### src/rtl/imm_decode_stage.sv
// -----------------------------------------------------------------------------
// imm_decode_stage
//
// Pipelined immediate decoder between fetch and register read. A 32-bit
// instruction accepted on the in_* stream is decoded combinationally into an
// XLEN-wide immediate, a format code and an illegal flag. The result is
// registered into a two-entry (main + skid) buffer, so a decode appears on the
// out_* stream one cycle after it is accepted, and one instruction per cycle
// can be accepted while the consumer keeps out_ready high.
//
// Optional feature: define IMM_DECODE_RVC_EN to decode 16-bit compressed
// words (C.ADDI, C.LI, C.LUI, C.LW, C.SW). Without it every compressed
// encoding is reported as illegal and no compressed decode logic is built.
//
// Parameters:
//   XLEN        datapath width, 32 or 64
//   ILEN        instruction width, fixed at 32
// Ports:
//   clk         clock, rising edge
//   rst_n       asynchronous active-low reset
//   flush       synchronous flush, discards held entries and the current input
//   in_valid    input instruction valid
//   in_ready    stage can accept an instruction (registered)
//   in_inst     instruction word
//   out_valid   output entry valid (registered)
//   out_ready   consumer accepts the output entry
//   out_imm     decoded immediate (registered)
//   out_fmt     0 NONE, 1 I, 2 S, 3 B, 4 U, 5 J, 6 SHAMT, 7 CSR (registered)
//   out_illegal unsupported opcode or encoding (registered)
// -----------------------------------------------------------------------------
module imm_decode_stage #(
   parameter int unsigned XLEN = 32,
   parameter int unsigned ILEN = 32
) (
   input  logic            clk,
   input  logic            rst_n,
   input  logic            flush,
   input  logic            in_valid,
   output logic            in_ready,
   input  logic [ILEN-1:0] in_inst,
   output logic            out_valid,
   input  logic            out_ready,
   output logic [XLEN-1:0] out_imm,
   output logic [2:0]      out_fmt,
   output logic            out_illegal
);

   localparam int unsigned FMT_W = 3;

   localparam logic [FMT_W-1:0] FMT_NONE  = 3'd0;
   localparam logic [FMT_W-1:0] FMT_I     = 3'd1;
   localparam logic [FMT_W-1:0] FMT_S     = 3'd2;
   localparam logic [FMT_W-1:0] FMT_B     = 3'd3;
   localparam logic [FMT_W-1:0] FMT_U     = 3'd4;
   localparam logic [FMT_W-1:0] FMT_J     = 3'd5;
   localparam logic [FMT_W-1:0] FMT_SHAMT = 3'd6;
   localparam logic [FMT_W-1:0] FMT_CSR   = 3'd7;

   localparam logic [6:0] OP_LOAD   = 7'b0000011;
   localparam logic [6:0] OP_FENCE  = 7'b0001111;
   localparam logic [6:0] OP_IMM    = 7'b0010011;
   localparam logic [6:0] OP_AUIPC  = 7'b0010111;
   localparam logic [6:0] OP_IMM32  = 7'b0011011;
   localparam logic [6:0] OP_STORE  = 7'b0100011;
   localparam logic [6:0] OP_OP     = 7'b0110011;
   localparam logic [6:0] OP_LUI    = 7'b0110111;
   localparam logic [6:0] OP_OP32   = 7'b0111011;
   localparam logic [6:0] OP_BRANCH = 7'b1100011;
   localparam logic [6:0] OP_JALR   = 7'b1100111;
   localparam logic [6:0] OP_JAL    = 7'b1101111;
   localparam logic [6:0] OP_SYSTEM = 7'b1110011;

   localparam logic IS_RV64 = (XLEN == 64);

   typedef struct packed {
      logic [XLEN-1:0]  imm;
      logic [FMT_W-1:0] fmt;
      logic             illegal;
   } entry_t;

   // ST_ONE: only main holds data; ST_FULL: main and skid both hold data
   typedef enum logic [1:0] {
      ST_EMPTY = 2'd0,
      ST_ONE   = 2'd1,
      ST_FULL  = 2'd2
   } state_e;

   state_e state_q;
   state_e state_d;
   entry_t dec;
   entry_t main_q;
   entry_t skid_q;
   logic   accept;
   logic   consume;
   logic   load_main;
   logic   load_skid;
   logic   skid_to_main;
   logic   out_valid_d;
   logic   in_ready_d;
   logic   is_shift;

   assign accept   = in_valid && in_ready;
   assign consume  = out_valid && out_ready;
   assign is_shift = (in_inst[14:12] == 3'b001) || (in_inst[14:12] == 3'b101);

   // Combinational decode of the presented instruction
   always_comb begin
      dec         = '0;
      dec.fmt     = FMT_NONE;
      dec.illegal = 1'b1;
      if (in_inst[1:0] == 2'b11) begin
         case (in_inst[6:0])
            OP_IMM: begin
               dec.illegal = 1'b0;
               if (is_shift) begin
                  dec.fmt = FMT_SHAMT;
                  if (IS_RV64) begin
                     dec.imm = XLEN'(in_inst[25:20]);
                  end else begin
                     // shamt[5] is reserved on RV32
                     dec.imm     = XLEN'(in_inst[24:20]);
                     dec.illegal = in_inst[25];
                  end
               end else begin
                  dec.fmt = FMT_I;
                  dec.imm = XLEN'($signed(in_inst[31:20]));
               end
            end
            OP_IMM32: begin
               if (IS_RV64) begin
                  dec.illegal = 1'b0;
                  if (is_shift) begin
                     dec.fmt = FMT_SHAMT;
                     dec.imm = XLEN'(in_inst[24:20]);
                  end else begin
                     dec.fmt = FMT_I;
                     dec.imm = XLEN'($signed(in_inst[31:20]));
                  end
               end
            end
            OP_LOAD, OP_JALR: begin
               dec.illegal = 1'b0;
               dec.fmt     = FMT_I;
               dec.imm     = XLEN'($signed(in_inst[31:20]));
            end
            OP_STORE: begin
               dec.illegal = 1'b0;
               dec.fmt     = FMT_S;
               dec.imm     = XLEN'($signed({in_inst[31:25], in_inst[11:7]}));
            end
            OP_BRANCH: begin
               dec.illegal = 1'b0;
               dec.fmt     = FMT_B;
               dec.imm     = XLEN'($signed({in_inst[31], in_inst[7], in_inst[30:25],
                                            in_inst[11:8], 1'b0}));
            end
            OP_LUI, OP_AUIPC: begin
               dec.illegal = 1'b0;
               dec.fmt     = FMT_U;
               dec.imm     = XLEN'($signed({in_inst[31:12], 12'b0}));
            end
            OP_JAL: begin
               dec.illegal = 1'b0;
               dec.fmt     = FMT_J;
               dec.imm     = XLEN'($signed({in_inst[31], in_inst[19:12], in_inst[20],
                                            in_inst[30:21], 1'b0}));
            end
            OP_SYSTEM: begin
               dec.illegal = 1'b0;
               dec.fmt     = FMT_CSR;
               dec.imm     = XLEN'(in_inst[31:20]);
            end
            OP_OP, OP_FENCE: begin
               dec.illegal = 1'b0;
            end
            OP_OP32: begin
               dec.illegal = !IS_RV64;
            end
            default: begin
               dec.illegal = 1'b1;
            end
         endcase
      end
`ifdef IMM_DECODE_RVC_EN
      else begin
         // Compressed word: quadrant in [1:0], funct3 in [15:13]
         case ({in_inst[1:0], in_inst[15:13]})
            {2'b01, 3'b000}, {2'b01, 3'b010}: begin
               dec.illegal = 1'b0;
               dec.fmt     = FMT_I;
               dec.imm     = XLEN'($signed({in_inst[12], in_inst[6:2]}));
            end
            {2'b01, 3'b011}: begin
               // rd=2 is C.ADDI16SP and rd=0 is reserved; neither is C.LUI
               if ((in_inst[11:7] != 5'd0) && (in_inst[11:7] != 5'd2)) begin
                  dec.illegal = 1'b0;
                  dec.fmt     = FMT_U;
                  dec.imm     = XLEN'($signed({in_inst[12], in_inst[6:2], 12'b0}));
               end
            end
            {2'b00, 3'b010}: begin
               dec.illegal = 1'b0;
               dec.fmt     = FMT_I;
               dec.imm     = XLEN'({in_inst[5], in_inst[12:10], in_inst[6], 2'b00});
            end
            {2'b00, 3'b110}: begin
               dec.illegal = 1'b0;
               dec.fmt     = FMT_S;
               dec.imm     = XLEN'({in_inst[5], in_inst[12:10], in_inst[6], 2'b00});
            end
            default: begin
               dec.illegal = 1'b1;
            end
         endcase
      end
`endif
   end

   // Buffer occupancy: next state and entry-move controls
   always_comb begin
      state_d      = state_q;
      load_main    = 1'b0;
      load_skid    = 1'b0;
      skid_to_main = 1'b0;
      out_valid_d  = 1'b0;
      in_ready_d   = 1'b1;
      case (state_q)
         ST_EMPTY: begin
            if (accept) begin
               state_d   = ST_ONE;
               load_main = 1'b1;
            end
         end
         ST_ONE: begin
            if (accept && consume) begin
               load_main = 1'b1;
            end else if (accept) begin
               state_d   = ST_FULL;
               load_skid = 1'b1;
            end else if (consume) begin
               state_d = ST_EMPTY;
            end
         end
         ST_FULL: begin
            // in_ready is low here, so only a consume can happen
            if (consume) begin
               state_d      = ST_ONE;
               skid_to_main = 1'b1;
            end
         end
         default: begin
            state_d = ST_EMPTY;
         end
      endcase
      if (flush) begin
         state_d      = ST_EMPTY;
         load_main    = 1'b0;
         load_skid    = 1'b0;
         skid_to_main = 1'b0;
      end
      out_valid_d = (state_d != ST_EMPTY);
      in_ready_d  = (state_d != ST_FULL);
   end

   // State and handshake registers
   always_ff @(posedge clk or negedge rst_n) begin
      if (!rst_n) begin
         state_q   <= ST_EMPTY;
         out_valid <= 1'b0;
         in_ready  <= 1'b1;
      end else begin
         state_q   <= state_d;
         out_valid <= out_valid_d;
         in_ready  <= in_ready_d;
      end
   end

   // Entry data registers; left untouched by flush
   always_ff @(posedge clk or negedge rst_n) begin
      if (!rst_n) begin
         main_q <= '0;
         skid_q <= '0;
      end else begin
         if (load_main) begin
            main_q <= dec;
         end else if (skid_to_main) begin
            main_q <= skid_q;
         end
         if (load_skid) begin
            skid_q <= dec;
         end
      end
   end

   assign out_imm     = main_q.imm;
   assign out_fmt     = main_q.fmt;
   assign out_illegal = main_q.illegal;

endmodule

### config.mk
export PLATFORM = asap7
export DESIGN_NAME = imm_decode_stage
export DESIGN_NICKNAME = d
export VERILOG_FILES = /design/src/rtl/imm_decode_stage.sv
export SDC_FILE = /design/constraint.sdc
export NUM_CORES = 1
export LEC_CHECK = 0
export BUFFER_PORTS_ARGS = -buffer_cell BUFx2_ASAP7_75t_R
export CAP_MARGIN = 30
export CORE_MARGIN = 0.75
export CORE_UTILIZATION = 58
export CORNER = TC
export CTS_BUF_LIST = BUFx16f_ASAP7_75t_R
export DETAILED_ROUTE_END_ITERATION = 6
export PLACE_DENSITY = 0.82
export SYNTH_ARGS = -nofsm -noshare
export SYNTH_HDL_FRONTEND = slang
export SYNTH_SLANG_ARGS = --single-unit
### constraint.sdc
# times in ps, capacitances in fF
create_clock -name clk -period 325 [get_ports clk]
set_input_delay 16.25 -clock clk [delete_from_list [all_inputs] [get_ports clk]]
set_output_delay 16.25 -clock clk [all_outputs]
set_load 1 [all_outputs]
Yosys cells after proc, flatten, opt, wreduce, memory -nomap -nowiden
Index checks and enable logic that the tools add are counted.

word-level totals
  logic and storage cells = 60
  input port bits = 37
  register bits after elaboration = 76
  output and inout port bits = 38

operators by class
  reduce and logical (&&, ||, !) cells = 10
  muxes and demuxes = 24
  equality and inequality tests = 17

operators with widths
  cell                count
  $pmux 35 s7         1
  $mux 36             3
  $mux 35             1
  $eq 7x7->1 const B  4
  $eq 7x6->1 const B  3
  $eq 7x5->1 const B  2
  $mux 2              6
  $mux 1              10
  $reduce_or 10->1    1
  $eq 7x2->1 const B  1
  $eq 7x4->1 const B  1
  $pmux 2 s3          1
  $eq 2x2->1 const B  2
  $pmux 1 s2          2
  $reduce_bool 2->1   2
  $reduce_or 2->1     2
  $eq 3x1->1 const B  1
  $eq 3x3->1 const B  1
  $logic_and 1x1->1   3
  $eq 2x1->1 const B  1
  $logic_not 2->1     1
  $ne 2x2->1 const B  1
  $logic_or 1x1->1    1

Depth between registers and ports, before layout
  depth in word-level cells = 7
  mapped depth = 8
  mapped depth without buffers = 5

Least setup slack after synthesis
Ideal clock, no wire load.

  kind = reg-to-reg
  from = register out_valid
  to = register skid_q[24] (netlist name)
  stages on the path, launching flop included = 8
  path buffers = 3
  arrival time = 254.4 ps
  slack = 51.3 ps
  cell sequence = DFFASRHQNx1 -> INVx1 -> AO21x1 -> BUFx2 -> OR2x2 -> BUFx3 -> BUFx2 -> OA31x2

between the ends
  word-level cells in the longest chain between the ends = 5

ends and longest elaborated chain
  item                    line  RTL
  from (decl)             41    output logic out_valid,
  from (signal assigned)  273   out_valid <= out_valid_d;
  $logic_and 1x1->1       103   assign consume = out_valid && out_ready;
  $logic_and 1x1->1       235   if (accept && consume) begin
  $mux 1                  235
  $mux 1                  227   case (state_q)
  $mux 1                  255   if (flush) begin
  to (signal assigned)    282   skid_q <= '0;
  to (signal assigned)    290   skid_q <= dec;
  to (decl)               92    entry_t skid_q;

No other way between the ends.
A chain may end at the register's enable or synchronous reset.

Final worst setup path
  from = register in_ready
  to = register main_q (netlist bit out_imm[8])

between the ends
  word-level cells in the longest chain between the ends = 6
  elaborated cells on any way between the ends = 8
  those cells by class = mux (5); reduce/logical (3)

ends and longest elaborated chain
  item                                                 line  RTL
  from (decl)                                          39    output logic in_ready,
  from (signal assigned)                               274   in_ready <= in_ready_d;
  $logic_and 1x1->1 *                                  102   assign accept = in_valid && in_ready;
  $logic_and 1x1->1                                    235
  $mux 1                                               235
  $pmux 1 s2 *                                         227
  $mux 1 *                                             255
  $mux 36 / $reduce_bool 2->1 (equally long branches)  -
  to (signal assigned)                                 287   main_q <= skid_q;
  to (decl)                                            91    entry_t main_q;

Mark *: on every way between the ends. The rest lies on a longest branch, timed or not.

==> results.txt <==
status: completed
Worst Hold Class: in2reg
drc violations: 0
vias post-DR: 4695
# fillers: 521
Seq cells post-synth: 76
Synth Instances: 425
fin cells: 664
CTS max path bufs: 2
Boundary Pins: 75
post-route ant nets: 0
final core utilization: 0.728
Synth cell types: 39
Hold Fails Final Rpt: 0
Detail Placement HPWL: 953 µm
Max stage delay on crit path: 69 ps
die area: 143 µm²
slew margin rel.: 0.516
CP required: 352 ps
min Tclk post-route: 299 ps
Setup crit start: in_ready
sequential fraction of the synthesis area: 0.452
Worst setup EP type: flop
Max-cap violations: 0
startpoint types: flop
H-tree depth: 3
Die Width: 12.0 µm
Synthesis Warnings: 1
arrival time worst endpoint: 326 ps
Post-synth ARST share: 1.00
gpl congestion: 0.563
worst min-delay path startpoint: in_valid
global-route usage over all layers: 0.111
antenna diode count: 0
total grt overflow: 0
CP top delay family: simple AND/OR/NAND/NOR gates
RSZ-0062 raised after global routing: false
Sink Count: 76
Slew Limit Fails: 0
Synth top area share: 0.452
IO Port Bufs: 74
clk_skew: 3.15 ps
Worst-Skew Late Latency: 47 ps
final setup violation count: 0
Placed Cells: 637
CP max FO: 26
core area: 107 µm²
Worst R2R Start: in_ready
WL final: 1290 µm
Die Span Y: 12.0 µm
crit-path cells: INVx1 > AND4x1 > AND2x2 > OA21x2 > AO21x1
post-synthesis instance area: 63.7 µm²
VDD IR max: 6.45 mV
largest net degree at the start of global routing: 38
initial core utilization: 0.596
ratio of cells with drive above 1 in the final layout: 0.342
number of setup buffers added after CTS: 0
crit path kind: reg2reg
worst-margin pin slew: 155 ps
Routed WL per cell: 1.95 µm
NumNets Final: 620
syn_area_per_cell: 0.150 µm²
vias in the first global route: 4354
total CTS buffers: 9
DR iter-0 viols: 162
first-pass GRT wire length: 2110 µm
Pwr per Cell Area: 12400 nW/µm²
post-route clock period utilization: 0.921
top cells by area, synth: DFFASRHQNx1 45%, OA31x2 7.9%, NAND2x1 6.5%, AO21x1 6.2%, INVx1 4.1%
vias per cell: 7.07
P_leak: 0.0581 µW
CTS clk-pin slew, worst paths: 11 ps
Root Driver: BUFx16f
Peak Freq: 3.34 GHz
Area Overhead vs Synth: 22.3%
CTS tree: done
Slowest-stage cell, CP: AND2x2
row count: 38
dominant register cell in the synthesized netlist: DFFASRHQNx1
1st-pass router iterations: 4
Setup Total Neg Slack: 0 ps
Power Total: 963 µW
area leader, netlist: DFFASRHQNx1
worst path bufs/invs: 1
## path summary, 6_finish.rpt
| kind | to | slack, ps | cells after the start |
|---|---|---|---|
| max in group asynchronous | out_imm[9] | 193 | 4 |
| min | state_q[0] | 3 | 3 |
| min reg2reg | skid_q[18] | 56 | 1 |
| min in group asynchronous | out_imm[0] | 14 | 3 |
| max | out_imm[8] | 26 | 5 |
| max reg2reg | out_imm[8] | 26 | 5 |
## worst reg2reg max path, delay by kind of cell (launching register included)
| kind | cells | stage delay, ps |
|---|---|---|
| AOI/OAI and AO/OA | 2 | 72 |
| buffers and inverters | 1 | 23 |
| DFF | 1 | 61 |
| and+or+nand+nor | 2 | 124 |
## cell usage after synthesis, types with 2 or more instances
cell type and count:
DFFASRHQNx1 76, INVx1 60, NAND2x1 47, AO21x1 45
AND2x2 23, OA31x2 23, BUFx2 18, OAI22x1 18
OA21x2 14, AND3x1 9, AOI22x1 9, AND4x1 8
OA211x2 8, NOR2x1 7, OAI21x1 7, OR3x1 7
BUFx3 6, OA222x2 6, AND4x2 4, AO22x1 4
OR2x2 3, OR4x1 3, AOI21x1 2, BUFx6f 2
OR5x1 2
## per-layer routing
layer	wire length, µm	global-route usage
M7	0	0
M4	166	0.0264
M5	39	0.0363
M2	454	0.272
M6	0	0
M3	632	0.212
## layout by cell type (no fill, tap or decap), drive strengths merged, types with 8 or more instances in the layout
cell	Yosys	layout
BUF	26	107
DFFASRHQN	76	76
TIEHI	1	76
INV	61	68
NAND2	47	47
AO21	45	45
AND2	24	24
OA31	23	23
OAI22	18	18
OA21	14	14
AND4	12	12
AND3	10	10
AOI22	9	9
OA211	8	8
## where the power goes
| part | switching (µW) | total (µW) | internal (µW) |
|---|---|---|---|
| Clock | 114 | 307 | 194 |
| Sequential | 64.8 | 406 | 341 |
| Combinational | 107 | 250 | 143 |
| Total | 285 | 963 | 678 |
## flip-flops by register name, summed over array words and instances (netlist names)
register     cells
out_imm         32
state_q          2
out_valid        1
out_illegal      1
out_fmt          3
in_ready         1
skid_q          36
## layout make-up
cell class	instances	area (µm²)	share of cell area
repair buffers	98	7.57	0.0972
inverters	61	2.70	0.0346
clock inverters	7	0.365	0.00468
clock buffers	9	2.89	0.0371
multi-input cells	261	30.0	0.385
tie cells	76	3.32	0.0427
flip-flops and latches	76	28.8	0.370
well taps	76	2.22	0.0285
## per-stage QoR
stage / setup WS [ps] / cell area (µm²) / hold WS, ps
3_3_place_gp: 35.7 / 73.8 / 36.5
4_1_cts: 29.1 / 77.9 / 2.07
2_1_floorplan: 51.3 / 67.0 / -10.4
6_report: 25.5 / 77.9 / 2.94
5_1_grt: 16.8 / 77.9 / 4.49
3_5_place_dp: 28.5 / 73.8 / 35.9
## cells by family (layout without fill, tap and decap cells)
family                 Yosys count  after routing  synth area share
AND/OR/NAND/NOR                118            118             0.173
flip-flops                      76             76             0.452
other                            1             76          0.000687
AO/OA/AOI/OAI                  142            142             0.296
buffers and inverters           87            175            0.0758
XOR/XNOR                         1              1           0.00252
## repair_timing
item,CTS,global route
resized for setup,0,0
endpoints found under the setup margin,0,0
hold endpoints to repair,29,0
hold buffers,11,0
Note: power is estimated with default switching activity, not from simulation.
